<file path="src/rtl/operand_loader_pkg.sv">
// Shared types for the operand loader: register-file write targets,
// load modes, sequencer states and the mode-to-target lookup.
package register_types;
    typedef enum logic [3:0] {
        NONE, M, V, OP0, OP0H, OP0L, OP1, OP1H, OP1L
    } name;
endpackage

package loader_types;
    import register_types::*;

    typedef enum logic [2:0] {
        LOAD_NONE, LOAD_M, LOAD_V, LOAD_OP0_BYTE,
        LOAD_OP0_WORD, LOAD_OP1_BYTE, LOAD_OP1_WORD, LOAD_OPS_WORD
    } load_mode;

    typedef enum logic [1:0] {IDLE, FETCH, PRESENT, FINISH} state_t;

    function automatic logic [2:0] byte_count(load_mode m);
        case (m)
            LOAD_NONE:                   return 3'd0;
            LOAD_OP0_WORD, LOAD_OP1_WORD: return 3'd2;
            LOAD_OPS_WORD:               return 3'd4;
            default:                     return 3'd1;
        endcase
    endfunction

    // Word operands are big-endian, so the high half is fetched first.
    function automatic name byte_target(load_mode m, logic [1:0] idx);
        case (m)
            LOAD_M:        return M;
            LOAD_V:        return V;
            LOAD_OP0_BYTE: return OP0;
            LOAD_OP1_BYTE: return OP1;
            LOAD_OP0_WORD: return idx[0] ? OP0L : OP0H;
            LOAD_OP1_WORD: return idx[0] ? OP1L : OP1H;
            LOAD_OPS_WORD: begin
                case (idx)
                    2'd0:    return OP0H;
                    2'd1:    return OP0L;
                    2'd2:    return OP1H;
                    default: return OP1L;
                endcase
            end
            default:       return NONE;
        endcase
    endfunction
endpackage

</file>
<file path="src/rtl/operand_loader_if.sv">
// Byte-wide memory read bus between the operand loader and memory.
interface operand_loader_if #(parameter int ADDR_W = 17);
    logic              req;
    logic [ADDR_W-1:0] addr;
    logic              ack;
    logic [7:0]        rdata;

    modport master (output req, addr, input ack, rdata);
    modport slave  (input req, addr, output ack, rdata);
endinterface

</file>
<file path="src/rtl/operand_loader.sv">
// Fetches 1-4 operand bytes from memory and presents each one for a single
// cycle to the register file, with done/error pulses and a fetch timeout.
module operand_loader
    import register_types::*;
    import loader_types::*;
#(
    parameter int ADDR_W  = 17,
    parameter int TIMEOUT = 15
) (
    input  logic              clk,
    input  logic              rst_n,
    input  logic              start,
    input  load_mode          mode,
    input  logic [ADDR_W-1:0] addr,
    operand_loader_if.master  mem,
    output name               mem_dest_select,
    output logic [7:0]        mem_dest,
    output logic              busy,
    output logic              done,
    output logic              error
);
    localparam int CNT_W = (TIMEOUT > 0) ? $clog2(TIMEOUT + 1) : 1;

    state_t            state;
    load_mode          mode_q;
    logic [2:0]        count_q;
    logic [1:0]        idx_q;
    logic [CNT_W-1:0]  wait_cnt;
    logic              req_q;
    logic [ADDR_W-1:0] addr_q;
    logic              timeout_hit;
    logic [1:0]        last_idx;

    assign mem.req     = req_q;
    assign mem.addr    = addr_q;
    assign last_idx    = 2'(count_q - 3'd1);
    assign timeout_hit = (TIMEOUT > 0) && (wait_cnt == CNT_W'(TIMEOUT - 1));

    always_ff @(posedge clk) begin
        if (!rst_n) begin
            state           <= IDLE;
            mode_q          <= LOAD_NONE;
            count_q         <= '0;
            idx_q           <= '0;
            wait_cnt        <= '0;
            req_q           <= 1'b0;
            addr_q          <= '0;
            mem_dest_select <= NONE;
            mem_dest        <= '0;
            busy            <= 1'b0;
            done            <= 1'b0;
            error           <= 1'b0;
        end else begin
            done  <= 1'b0;
            error <= 1'b0;
            case (state)
                IDLE: begin
                    busy            <= 1'b0;
                    mem_dest_select <= NONE;
                    // busy is still high for the cycle after a timeout abort
                    if (start && !busy) begin
                        mode_q   <= mode;
                        count_q  <= byte_count(mode);
                        idx_q    <= '0;
                        wait_cnt <= '0;
                        busy     <= 1'b1;
                        if (mode == LOAD_NONE) begin
                            done  <= 1'b1;
                            state <= FINISH;
                        end else begin
                            req_q  <= 1'b1;
                            addr_q <= addr;
                            state  <= FETCH;
                        end
                    end
                end
                FETCH: begin
                    if (mem.ack) begin
                        mem_dest        <= mem.rdata;
                        mem_dest_select <= byte_target(mode_q, idx_q);
                        done            <= (idx_q == last_idx);
                        req_q           <= 1'b0;
                        state           <= PRESENT;
                    end else if (timeout_hit) begin
                        req_q    <= 1'b0;
                        error    <= 1'b1;
                        wait_cnt <= '0;
                        state    <= IDLE;
                    end else begin
                        wait_cnt <= wait_cnt + 1'b1;
                    end
                end
                PRESENT: begin
                    mem_dest_select <= NONE;
                    if (done) begin
                        busy  <= 1'b0;
                        state <= IDLE;
                    end else begin
                        idx_q    <= idx_q + 1'b1;
                        addr_q   <= addr_q + ADDR_W'(1);
                        req_q    <= 1'b1;
                        wait_cnt <= '0;
                        state    <= FETCH;
                    end
                end
                FINISH: begin
                    busy  <= 1'b0;
                    state <= IDLE;
                end
                default: state <= IDLE;
            endcase
        end
    end
endmodule
</file>
<file path="src/flat_wrapper.sv">
// flat-port wrapper written by rule: the top's interface ports become plain ports
module operand_loader_flat import register_types::*; import loader_types::*;
#(
    parameter int ADDR_W  = 17,
    parameter int TIMEOUT = 15
)
  (clk, rst_n, start, mode, addr, mem_dest_select, mem_dest, busy, done, error, mem_req, mem_addr, mem_ack, mem_rdata);
  operand_loader_if #(.ADDR_W(ADDR_W)) mem_i ();
  input  logic clk;
  input  logic rst_n;
  input  logic start;
  input  load_mode mode;
  input  logic [ADDR_W-1:0] addr;
  output name mem_dest_select;
  output logic [7:0] mem_dest;
  output logic busy;
  output logic done;
  output logic error;
  output wire logic [$bits(mem_i.req)-1:0] mem_req;
  output wire logic [$bits(mem_i.addr)-1:0] mem_addr;
  input wire logic [$bits(mem_i.ack)-1:0] mem_ack;
  input wire logic [$bits(mem_i.rdata)-1:0] mem_rdata;
  assign mem_req = mem_i.req;
  assign mem_addr = mem_i.addr;
  assign mem_i.ack = mem_ack;
  assign mem_i.rdata = mem_rdata;
  operand_loader #(.ADDR_W(ADDR_W), .TIMEOUT(TIMEOUT)) u_core (.clk(clk), .rst_n(rst_n), .start(start), .mode(mode), .addr(addr), .mem(mem_i), .mem_dest_select(mem_dest_select), .mem_dest(mem_dest), .busy(busy), .done(done), .error(error));
endmodule
</file>
<file path="config.mk">
export PLATFORM = ihp-sg13g2
export DESIGN_NAME = operand_loader_flat
export DESIGN_NICKNAME = d
export VERILOG_FILES = /design/src/rtl/operand_loader_pkg.sv /design/src/rtl/operand_loader_if.sv /design/src/rtl/operand_loader.sv /design/src/flat_wrapper.sv
export SDC_FILE = /design/constraint.sdc
export NUM_CORES = 1
export LEC_CHECK = 0
export ABC_CLOCK_PERIOD_IN_PS = 1300
export BUFFER_PORTS_ARGS = -buffer_cell sg13g2_buf_2
export CORE_AREA = 18 18 123 126
export DETAILED_ROUTE_END_ITERATION = 7
export DIE_AREA = 0 0 141 144
export PLACE_DENSITY = 0.66
export REMOVE_ABC_BUFFERS = 1
export SETUP_SLACK_MARGIN = 0.2
export SYNTH_ARGS = -nofsm -noshare
export SYNTH_HDL_FRONTEND = slang
export SYNTH_SLANG_ARGS = --single-unit
export TNS_END_PERCENT = 50
</file>
<file path="constraint.sdc">
create_clock -name clk -period 1.3 [get_ports clk]
set_input_delay 0.065 -clock clk [delete_from_list [all_inputs] [get_ports clk]]
set_output_delay 0.065 -clock clk [all_outputs]
set_load 0.05 [all_outputs]
</file>
# Yosys cells after proc, flatten, opt, wreduce, memory -nomap -nowiden
# Cells that the tools add are included.
dict set report op_classes {
  n_addsub 4
  eq_ne 24
  reduce_logical 21
  bitwise 2
  mux 39
}
# operator count
set ops {}
lappend ops {{17-bit 2-to-1 mux} 3}
lappend ops {{17-bit one-hot mux with 2 select lines} 1}
lappend ops {{4-bit one-hot mux with 7 select lines} 1}
lappend ops {{4-bit 2-to-1 mux} 6}
lappend ops {{4-bit one-hot mux with 3 select lines} 2}
lappend ops {{3-bit equality test, second input constant} 7}
lappend ops {{17-bit by 1-bit adder with 17-bit output, second input constant} 1}
lappend ops {{1-bit 2-to-1 mux} 13}
lappend ops {{2-bit 2-to-1 mux} 6}
lappend ops {{2-bit AND reduction} 5}
lappend ops {{2-bit != test, second input constant} 4}
lappend ops {{2-bit one-hot mux with 4 select lines} 1}
lappend ops {{4-bit one-hot mux with 2 select lines} 1}
lappend ops {{4-bit AND reduction} 2}
lappend ops {{2-bit equality test, second input constant} 3}
lappend ops {{3-bit by 2-bit equality test with 1-bit output, second input constant} 2}
lappend ops {{1-bit one-hot mux with 3 select lines} 2}
lappend ops {{2-bit one-hot mux with 3 select lines} 1}
lappend ops {{3-bit nonzero test} 2}
lappend ops {{5-bit AND reduction} 1}
lappend ops {{4-bit by 1-bit adder with 4-bit output, second input constant} 1}
lappend ops {{2-bit by 1-bit equality test with 1-bit output, second input constant} 2}
lappend ops {{4-bit equality test, second input constant} 1}
lappend ops {{2-bit logical NOT} 2}
lappend ops {{other kinds (16)} 20}
dict set report totals {
  output_inout_bits 33
  input_bits 32
  wordCells 102
  ff_bits 46
}

# Longest topological paths before layout
# Gate-level depths: netlist (run 1).
dict set report logic_depth {
  depth_word 5
  depth_mapped 8
  mapped_depth_nobuf 5
}

# Worst setup path after synthesis (run 1)
# Ideal clock, no wire load.
dict set report synth_path {
  path_type {reg2reg}
  startpoint {reg u_core.addr_q[0] (netlist: u_core.mem.addr[0])}
  endpoint {reg u_core.addr_q[14] (netlist: u_core.mem.addr[14])}
  path_stages_with_launch 6
  period_less_slack_ps 1360
  setup_slack_ps -60
  required_time_ps 1161
  t_arrival_ps 1221
  path_buffers 0
  setup_ps 139
  path_cell_list {dfrbpq_1 > nand4_1 > nor4_2 > and3_1 > nor3_1 > nor4_1}
}
dict set report synth_between {
  elab_chain_cells 3
}
# element line_no
set synth_rtl {}
lappend synth_rtl {{start, declared} operand_loader.sv:30} ;# logic [ADDR_W-1:0] addr_q;
lappend synth_rtl {{start signal, assigned} operand_loader.sv:72} ;# addr_q <= addr;
lappend synth_rtl {{start signal, assigned} operand_loader.sv:100} ;# addr_q <= addr_q + ADDR_W'(1);
lappend synth_rtl {{17-bit by 1-bit adder with 17-bit output} operand_loader.sv:100}
lappend synth_rtl {{17-bit 2-to-1 mux} operand_loader.sv:95} ;# if (done) begin
lappend synth_rtl {{17-bit one-hot mux with 2 select lines} operand_loader.sv:56} ;# case (state)
# Every way passes these cells. The select of a mux whose other input is x is not followed.
# A chain may end at the register's enable or synchronous reset.

# Final worst setup path (run 1)
dict set report layout_path {
  startpoint {reg u_core.state[1]}
  endpoint {reg u_core.addr_q[7] (netlist: u_core.mem.addr[7])}
}
dict set report layout_between {
  elab_chain_cells 3
  word_cells_on_any_way 8
  classes_between {eq/ne: 4; mux: 1; reduce/logical: 3}
}
# element line_no
set layout_rtl {}
lappend layout_rtl {{start, declared} operand_loader.sv:24} ;# state_t state;
lappend layout_rtl {{start signal, assigned} operand_loader.sv:41} ;# state <= IDLE;
lappend layout_rtl {{start signal, assigned} operand_loader.sv:69} ;# state <= FINISH;
lappend layout_rtl {{start signal, assigned} operand_loader.sv:73} ;# state <= FETCH;
lappend layout_rtl {{2-bit equality test / 2-bit logical NOT (equally long branches)} operand_loader.sv:56}
lappend layout_rtl {{2-bit != test (no source line) (tied with other cells)} n/a}
lappend layout_rtl {{4-bit AND reduction (no source line)} n/a}
# Several ways; a longest one is shown, not always the timed one.

==> impl_metrics.toml, run 1 <==
[routing]
wl_per_cell_um = 22.5
routed_via_density = 5.64
drtIter0Drc = 120
first_pass_iters = 4
ant_nets = 0
wl_mm = 10.8
vias = 2715
drcViolationCount = 0

[global_route]
track_usage_pct = 7.36
busiest_layer = "Metal2"
grt_pass1_wl_mm = 16.9
grt_remaining_overflow = 0
grt_pass1_vias = 2670
metal4_usage_pct = 0
grtUsagemetal3_pct = 10.9
antenna_found_initial = 0
use_metal2_pct = 19.4
grt_max_degree = 9

[clock_network]
ctsHoldBuffers = 0
clkTransAtPathRegs_ns = 0.05
cts.sinks = 46
cts_tree = "done"
clock_path_buffers = 2
cts_made_buffers = 9
insertion_delay_ns = 0.23
h-tree-depth = 3
cts_root_buf = "buf_4"

[pwr]
peakVddDrop_v = 0.00420
p_switching_uw = 792
p_leak_uw = 0.317
pwr-share-comb_pct = 19.4
pwr-share-seq_pct = 63.3
switching_share_pct = 23.7
power.internal_uw = 2550
power.total_uw = 3340
p_per_area_nw_per_um2 = 529
clkPwrFrac_pct = 17.3

[yosys]
synth.avg_cell_area_um2 = 15.2
syn_area_um2 = 4850
ys_warn_count = 1
seq_area_frac_synth_pct = 46.5
yosysMostFrequentCell = "dfrbpq_1"
syn_inst = 320
synthDistinctLibCells = 31
synth_top_area_share_pct = 46.5
synth_common_cells = "dfrbpq_1, a21oi_1, nor2_1"
synth_seq_cells = 46
yosys-top-cells-area = "dfrbpq_1, a21oi_1, o21ai_1"
yosysTopAreaCell = "dfrbpq_1"
ys.flop_type = "dfrbpq_1"

[worst_setup_path]
criticalPathCategory = "flip-flop to flip-flop"
crit_path_start_kind = "flip-flop"
crit_required_ns = 1.42
cp_max_fo = 6
end_kind = "flip-flop"
reg2reg_depth = 6
worst_ep_arrival_time_ns = 1.21
crit_buf_inv = 1
crit_family = "simple AND/OR/NAND/NOR gates"
r2r_end = "u_core.mem.addr[7]$_SDFFE_PN0P_"
reg2reg_slack_ns = 0.21
crit_slowest_cell = "dfrbpq_2"
crit_chain = "nor2b_2, a22oi_1, or2_2, buf_2, o21ai_1, and3_1"
cpPeakStageDelay_ns = 0.23
r2r_start = "u_core.state[1]$_SDFFE_PN0P_"

[place]
dp_hpwl_mm = 8.37
place_ws_ns = 0.0648
routabilityCongestion = 0.482
portBuffers = 64

[timing]
slew_headroom_pct = 91.2
hold_violations = 0
rsz0062_at_grt = "true"
finalCriticalPeriod_ns = 1.09
drv_fanout = 0
fin_crit_sh_pct = 84.1
setup_violations = 0
worst-slew-pin-transition_ns = 0.220
fin_ws_ns = 0.206
finClkSkew_ns = 0.00430
maxSlewViolCount = 0
max_freq_mhz = 914
setup-tns-final_ns = 0

[floorplan]
start_util_pct = 43.8
die_area_um2 = 20300
die_h_um = 144
io_pins = 65
die_x_um = 141
core_area_um2 = 11100
n_tap_cell = 0
rows = 28

[min_path]
worstHoldEndpoint = "u_core.mem.addr[10]$_SDFFE_PN0P_"
whs_path_depth = 3
hold_start = "addr[10]"
hold_path_class = "input pin to flip-flop"

[outcome]
status = "completed"

[finish]
drive_gt1_share_pct = 24.5
diodes = 0
nets = 513
syn_to_final_growth_pct = 30.2

[run]
maxCapViolCount = 0
-- worst max-delay path by stage --
stage	start	endpoint	slack, ns	cells after the start
final	u_core.state[1]$_SDFFE_PN0P_	u_core.mem.addr[7]$_SDFFE_PN0P_	0.21	6
after CTS	u_core.state[1]$_SDFFE_PN0P_	u_core.mem.addr[11]$_SDFFE_PN0P_	0.17	7
after floorplan	u_core.state[1]$_SDFFE_PN0P_	u_core.mem.addr[16]$_SDFFE_PN0P_	-0.14	5
after global routing	u_core.mem.addr[1]$_SDFFE_PN0P_	u_core.mem.addr[10]$_SDFFE_PN0P_	0.15	6
after global placement	u_core.state[1]$_SDFFE_PN0P_	u_core.mem.addr[11]$_SDFFE_PN0P_	0.09	6
after detailed placement	u_core.state[1]$_SDFFE_PN0P_	u_core.mem.addr[11]$_SDFFE_PN0P_	0.06	6
-- what timing repair did --
action	CTS	global route
setup buffers	12	8
gates resized for setup	11	24
pin swaps	8	17
setup endpoints to repair	31	34
-- power groups by stage --
stage                     Combinational (µW)  Sequential (µW)  Clock, µW
after floorplan                          233             2270          0
after global placement                   595             2130          0
final                                    647             2120        579
after global routing                     706             2120        666
after CTS                                625             2110        595
after detailed placement                 601             2130          0
-- area by class of cell --
cell class / count / area (µm²)
Timing Repair Buffer: 121 / 1070
Sequential cell: 46 / 2270
Multi-Input combinational cell: 236 / 2390
Tie cell: 46 / 334
Inverter: 21 / 116
Clock inverter: 2 / 10.9
Clock buffer: 9 / 131
Fill cell: 664 / 4760
-- per-stage QoR --
step	area, µm²	hold slack, ns	util [%]	cells
2_1_floorplan	5010	0.152	-	349
3_3_place_gp	5880	0.281	53.1	450
3_5_place_dp	5880	0.283	53.1	450
4_1_cts	6160	0.0391	55.6	473
5_1_grt	6320	0.0260	57.0	481
6_report	6320	0.0460	57.0	481
-- worst reg2reg max path, stage delays in order, from the launching register on --
cell and delay (ns):
dfrbpq_2 0.23, nor2b_2 0.13, a22oi_1 0.11, or2_2 0.19, buf_2 0.09, o21ai_1 0.09
and3_1 0.14
-- cell usage in the layout, fill, tap and decap left out, types with 3 or more instances in the layout --
cell / count
nand3_1: 12
dfrbpq_2: 7
a21o_1: 5
and2_1: 12
nand2_1: 24
a21oi_1: 39
tiehi: 46
a221oi_1: 4
nand2b_1: 10
inv_1: 22
buf_4: 12
or2_1: 3
nor4_2: 5
buf_1: 40
o21ai_1: 29
nor3_1: 8
and3_1: 6
nand4_1: 6
nor3_2: 5
a22oi_1: 9
buf_2: 76
dfrbpq_1: 39
mux2_1: 9
nor2_1: 30
-- cell families after synthesis --
| family | synth area share (%) |
|---|---|
| simple gates | 26.6 |
| other cells | 0.150 |
| compound gates | 17.4 |
| buf+inv | 5.72 |
| mux | 3.37 |
| flops | 46.5 |
| xor+xnor | 0.299 |
-- registers in the layout (all words and copies together), names as in the netlist --
| register | count |
|---|---|
| u_core.mem.addr | 17 |
| u_core.mem_dest_select | 4 |
| u_core.wait_cnt | 4 |
| u_core.idx_q | 2 |
| u_core.mem_dest | 8 |
| u_core.count_q | 2 |
| u_core.mode_q | 3 |
| u_core.busy | 1 |
| u_core.error | 1 |
| u_core.mem.req | 1 |
| u_core.state | 2 |
| u_core.done | 1 |
-- metal layers --
metal,up-vias,wire [µm]
Metal3,68,4510
Metal1,1438,-
Metal2,1209,5930
Metal5,-,0
Metal4,0,373
Power figures use the tool's default switching activity.
==> run 2: changes to the inputs <==
- ABC_CLOCK_PERIOD_IN_PS: 1300 -> 890
- PLACE_DENSITY: 0.66 -> 0.69
- clock period: 1.3 -> 0.89 ns (I/O delays scaled with it)
==> run 2 against run 1 <==
  * The run now ends with negative setup slack unresolved
  * Power grew 59%
  * Die area is the same
  * Clock-buffer cell count is the same
  * Critical path type unchanged
  * Critical endpoint is now u_core.mem.addr[15]$_SDFFE_PN0P_
  * Largest power group unchanged
==> impl_metrics.toml, run 2 (synthesized netlist as in run 1, its figures left out) <==
[outcome]
status = "finished, violations left"
violations = "negative setup slack"

[routing]
vias = 2985
first_pass_iters = 5
wl_per_cell_um = 23.0
ant_nets = 0
drtIter0Drc = 280
drcViolationCount = 0
routed_via_density = 5.61
wl_mm = 12.2

[worst_setup_path]
criticalPathCategory = "flip-flop to flip-flop"
crit_slowest_cell = "dfrbpq_2"
end_kind = "flip-flop"
crit_path_start_kind = "flip-flop"
worst_ep_arrival_time_ns = 1.22
crit_required_ns = 1.01
crit_chain = "nand4_1, buf_4, nor4_2, a22oi_1, o21ai_1, nor2_1"
crit_family = "simple AND/OR/NAND/NOR gates"
cpPeakStageDelay_ns = 0.21
cp_max_fo = 4
crit_buf_inv = 1

[finish]
diodes = 0
fin_area_um2 = 7330
drive_gt1_share_pct = 32.5
fill_cells = 558
syn_to_final_growth_pct = 51.2
nets = 564
postLayoutCoreUtil_pct = 66.2
layout_commonest_cell = "buf_2"
mostFrequentLayoutCells = "buf_2, buf_1, tiehi"
largest_reg_flops = 17

[place]
routabilityCongestion = 0.479
dpl-instance-area_um2 = 6320
portBuffers = 64
dp_hpwl_mm = 9.20

[global_route]
grt_pass1_wl_mm = 18.8
grt_remaining_overflow = 0
antenna_found_initial = 0
track_usage_pct = 8.10
grt_max_degree = 9
grt_pass1_vias = 2959

[timing]
fin_ws_ns = -0.213
worst-slew-pin-transition_ns = 0.204
finClkSkew_ns = 0.00616
max_freq_mhz = 906
fin_crit_sh_pct = 124
maxSlewViolCount = 0
finalCriticalPeriod_ns = 1.10
setup_violations = 36
setup-tns-final_ns = -4.17
drv_fanout = 0
slew_headroom_pct = 91.9
hold_violations = 0
rsz0062_at_grt = "true"

[clock_network]
clkTransAtPathRegs_ns = 0.05
cts_root_buf = "buf_4"
cts.sinks = 46
insertion_delay_ns = 0.23
h-tree-depth = 3
cts_tree = "done"
ctsHoldBuffers = 0
cts_made_buffers = 9
clock_path_buffers = 2

[floorplan]
die_x_um = 141
die_h_um = 144
die_area_um2 = 20300
io_pins = 65
core_area_um2 = 11100
n_tap_cell = 0
rows = 28
start_util_pct = 43.8

[pwr]
peakVddDrop_v = 0.00846
p_per_area_nw_per_um2 = 727
p_leak_uw = 0.288

[min_path]
hold_path_class = "input pin to flip-flop"

[run]
maxCapViolCount = 0
-- run 2: metal layers --
layer / share of wire [%] / wire length (µm) / vias up / GRT usage (%)
Metal3: 40 / 4840 / 144 / 11.4
Metal1: - / - / 1546 / -
Metal5: 0 / 0 / - / 0
Metal2: 54 / 6580 / 1295 / 21.5
Metal4: 6.7 / 818 / 0 / 0.646
-- run 2: power breakdown --
| group | internal, µW | switching (µW) |
|---|---|---|
| combinational | 679 | 708 |
| clock | 379 | 468 |
| sequential | 3010 | 90.9 |
-- run 2: worst reg2reg max path: cells and delay by family (launching register included) --
kind / cells / stage delay [ns]
AO/OA/AOI/OAI: 2 / 0.26
buffers and inverters: 1 / 0.12
flip-flops: 1 / 0.21
AND/OR/NAND/NOR: 3 / 0.41
-- run 2: final cells by class --
class	instances	area, µm²	area share, %
multi-input combinational	236	2490	33.9
sequential	46	2280	31.0
tie	46	334	4.55
clock inverter	2	10.9	0.148
inverter	21	116	1.58
timing repair buffer	172	1980	26.9
clock buffer	9	131	1.78
-- run 2: timing repair --
item / CTS / global route
pin swaps: 27 / 19
setup endpoints to repair: 61 / 65
resized for setup: 72 / 53
setup buffers: 11 / 5
-- run 2: worst paths after layout --
| kind | startpoint | end | slack, ns | cells after the start |
|---|---|---|---|---|
| setup / recovery | u_core.mem.addr[7]$_SDFFE_PN0P_ | u_core.mem.addr[15]$_SDFFE_PN0P_ | -0.21 | 6 |
| hold / removal | addr[5] | u_core.mem.addr[5]$_SDFFE_PN0P_ | 0.05 | 3 |
| setup reg to reg | u_core.mem.addr[7]$_SDFFE_PN0P_ | u_core.mem.addr[15]$_SDFFE_PN0P_ | -0.21 | 6 |
| hold reg to reg | u_core.mem.req$_SDFFE_PN0P_ | u_core.mem.req$_SDFFE_PN0P_ | 0.30 | 2 |
-- run 2: through the flow --
stage	cells	setup WS (ns)	power, µW	hold slack (ns)
after floorplan	349	-0.548	3660	0.131
after global placement	505	-0.217	4070	0.271
after detailed placement	505	-0.279	4090	0.281
after CTS	527	-0.187	5120	0.0377
after global routing	532	-0.276	5560	0.0301
final	532	-0.213	5330	0.0502
==> run 3: changes to the inputs <==
- ABC_AREA: default -> 1
- CORE_AREA: 18 18 123 126 -> 18 18 116 119
- DIE_AREA: 0 0 141 144 -> 0 0 134 137
- PLACE_DENSITY: 0.69 -> 0.74
==> run 3 against run 2 <==
  * The flow still finishes with violations (negative setup slack)
  * Clock-buffer cell count is the same
  * Synthesized cell count shrank 2.8%
  * Via count shrank 9.9%
  * Critical endpoint is now u_core.mem.addr[11]$_SDFFE_PN0P_
  * Register-to-register slack lost 0.49 ns
  * Design area shrank 3.5%
  * Sequential power is essentially flat
  * Area after synthesis shrank 6.7%
  * Clock power shrank 2%
  * Worst hold slack lost 0.032 ns
  * Global-route usage shrank 0.27 points
  * Maximum frequency shrank 31%
==> impl_metrics.toml, run 3 <==
[floorplan]
die_h_um = 137
die_x_um = 134
n_tap_cell = 0
rows = 26
start_util_pct = 47.2
core_area_um2 = 9580
die_area_um2 = 18400
io_pins = 65

[min_path]
hold_path_class = "input pin to flip-flop"
hold_start = "addr[2]"

[place]
dp_hpwl_mm = 7.86
dp.cells = 485
portBuffers = 64
routabilityCongestion = 0.510

[worst_setup_path]
end_kind = "flip-flop"
worst_ep_arrival_time_ns = 1.69
r2r_start = "u_core.mem.addr[1]$_SDFFE_PN0P_"
crit_path_start_kind = "flip-flop"
crit_slowest_cell = "dfrbpq_2"
reg2reg_slack_ns = -0.70
criticalPathCategory = "flip-flop to flip-flop"
crit_path_start = "u_core.mem.addr[1]$_SDFFE_PN0P_"
crit_path_frequent_cell = "buf_1"
reg2reg_depth = 13
cpPeakStageDelay_ns = 0.20
r2r_end = "u_core.mem.addr[11]$_SDFFE_PN0P_"
cp_max_fo = 2
crit_chain = "nand2_2, nor3_2, nand4_1, nor3_2, buf_1, buf_1, buf_1, buf_2, and2_2, nand2_2, xor2_1, a21o_1, a21oi_2"
crit_required_ns = 0.99
crit_path_end = "u_core.mem.addr[11]$_SDFFE_PN0P_"

[global_route]
antenna_found_initial = 0
grt_remaining_overflow = 0
grt_pass1_wl_mm = 16.5
grt_max_degree = 9
grt_pass1_vias = 2757
track_usage_pct = 7.83

[finish]
nets = 559
drive_gt1_share_pct = 32.8
fill_cells = 418
largest_reg_flops = 17
syn_to_final_growth_pct = 56.4
diodes = 0
final_cells = 527
postLayoutCoreUtil_pct = 73.9
mostFrequentLayoutCells = "buf_2, buf_1, tiehi"
layout_commonest_cell = "buf_2"

[outcome]
violations = "negative setup slack"
status = "finished, violations left"

[clock_network]
cts_tree = "done"
cts_made_buffers = 9
insertion_delay_ns = 0.23
clock_path_buffers = 2
cts_root_buf = "buf_4"
cts.sinks = 46
h-tree-depth = 3
clkTransAtPathRegs_ns = 0.05

[yosys]
ys_warn_count = 1
synth.avg_cell_area_um2 = 14.5
yosys-top-cells-area = "dfrbpq_1, a21oi_1, o21ai_1"
synth_seq_cells = 46
synthDistinctLibCells = 28
yosysTopAreaCell = "dfrbpq_1"
synth_top_area_share_pct = 49.8
syn_inst = 311
seq_area_frac_synth_pct = 49.8
syn_area_um2 = 4520
ys.flop_type = "dfrbpq_1"
synth_common_cells = "dfrbpq_1, inv_1, a21oi_1"

[timing]
drv_fanout = 0
finalCriticalPeriod_ns = 1.59
max_freq_mhz = 629
rsz0062_at_grt = "true"
fin_crit_sh_pct = 179
setup_violations = 36
worst-slew-pin-transition_ns = 0.202
maxSlewViolCount = 0
hold_violations = 0
setup-tns-final_ns = -8.06
fin_ws_ns = -0.699
finClkSkew_ns = 0.00675
whs_ns = 0.0178
slew_headroom_pct = 92.0

[routing]
first_pass_iters = 4
drcViolationCount = 0
wl_mm = 10.6
routed_via_density = 5.10
drtIter0Drc = 167
ant_nets = 0
vias = 2688
wl_per_cell_um = 20.2

[pwr]
peakVddDrop_v = 0.00849
p_per_area_nw_per_um2 = 750
p_leak_uw = 0.217

[run]
maxCapViolCount = 0
-- run 3: changes by cell type in the layout (fill, tap and decap cells not counted), sizes merged, moves of 7 or more --
cell         previous run  this run
inv                    23        50
nand2                  25        41
buf                   181       170
dlygate4sd3             0        11
and2                   12         2
o21ai                  29        39
a22oi                   9         0
mux2                    9         0
nor2                   32        24
a221oi                  4        11
-- run 3: power by group --
part | switching (µW) | total (µW) | internal (µW)
logic | 739 | 1360 | 619
clock network | 451 | 830 | 379
registers | 86.6 | 3120 | 3030
-- run 3: area by class of cell --
type | count | area (µm²) | area share (%)
timing repair buffer | 172 | 1970 | 27.9
inverter | 48 | 299 | 4.23
clock inverter | 2 | 10.9 | 0.154
clock buffer | 9 | 131 | 1.85
multi-input combinational | 204 | 2070 | 29.2
tie | 46 | 334 | 4.72
sequential | 46 | 2260 | 32.0
-- run 3: cell families (layout without fill, tap and decap cells) --
family,Yosys count,in the layout,synth area share [%]
AOI/OAI and AO/OA,98,98,21.4
xor gates and xnor gates,6,6,1.93
and+or+nand+nor,100,100,18.5
DFF,46,46,49.8
other,1,46,0.160
buffers and inverters,60,231,8.22
-- run 3: critical path, delay by kind of cell, from the launching register on --
kind	cells	cell delay (ns)
AND/OR/NAND/NOR	6	0.62
buffers and inverters	4	0.33
AO/OA/AOI/OAI	2	0.21
flip-flops	1	0.20
XOR/XNOR	1	0.11
-- run 3: through the flow --
step / setup slack (ns) / cell area, µm² / total power, µW
final: -0.699 / 7070 / 5300
after global routing: -0.785 / 7070 / 5520
after CTS: -0.610 / 6780 / 5210
after detailed placement: -0.649 / 6010 / 4180
after global placement: -0.571 / 6010 / 4150
after floorplan: -1.28 / 4750 / 3730
-- run 3: worst min-delay path by stage --
stage,endpoint,slack [ns],cells after the start
2_1_floorplan,u_core.error$_SDFF_PP0_,0.11,1
3_3_place_gp,u_core.mem_dest[5]$_SDFFE_PN0P_,0.21,3
3_5_place_dp,u_core.mem_dest[1]$_SDFFE_PN0P_,0.21,3
4_1_cts,u_core.mem.addr[2]$_SDFFE_PN0P_,0.002,3
5_1_grt,u_core.mem.addr[2]$_SDFFE_PN0P_,0.001,3
6_report,u_core.mem.addr[2]$_SDFFE_PN0P_,0.02,3
-- run 3: metal layers --
layer   up-vias  wire length [µm]  share of wire (%)  GRT usage, %
Metal5        -                 0                  0             0
Metal3       72              4360                 41          11.7
Metal2     1155              5870                 55          20.3
Metal4        0               412                3.9         0.274
Metal1     1461                 -                  -             -
-- run 3: timing repair --
item / in CTS / in global routing
setup buffers: 18 / 2
hold endpoints to repair: 10 / 1
hold buffers: 10 / 1
setup endpoints to repair: 61 / 63
pin swaps: 16 / 15
resized for setup: 68 / 49
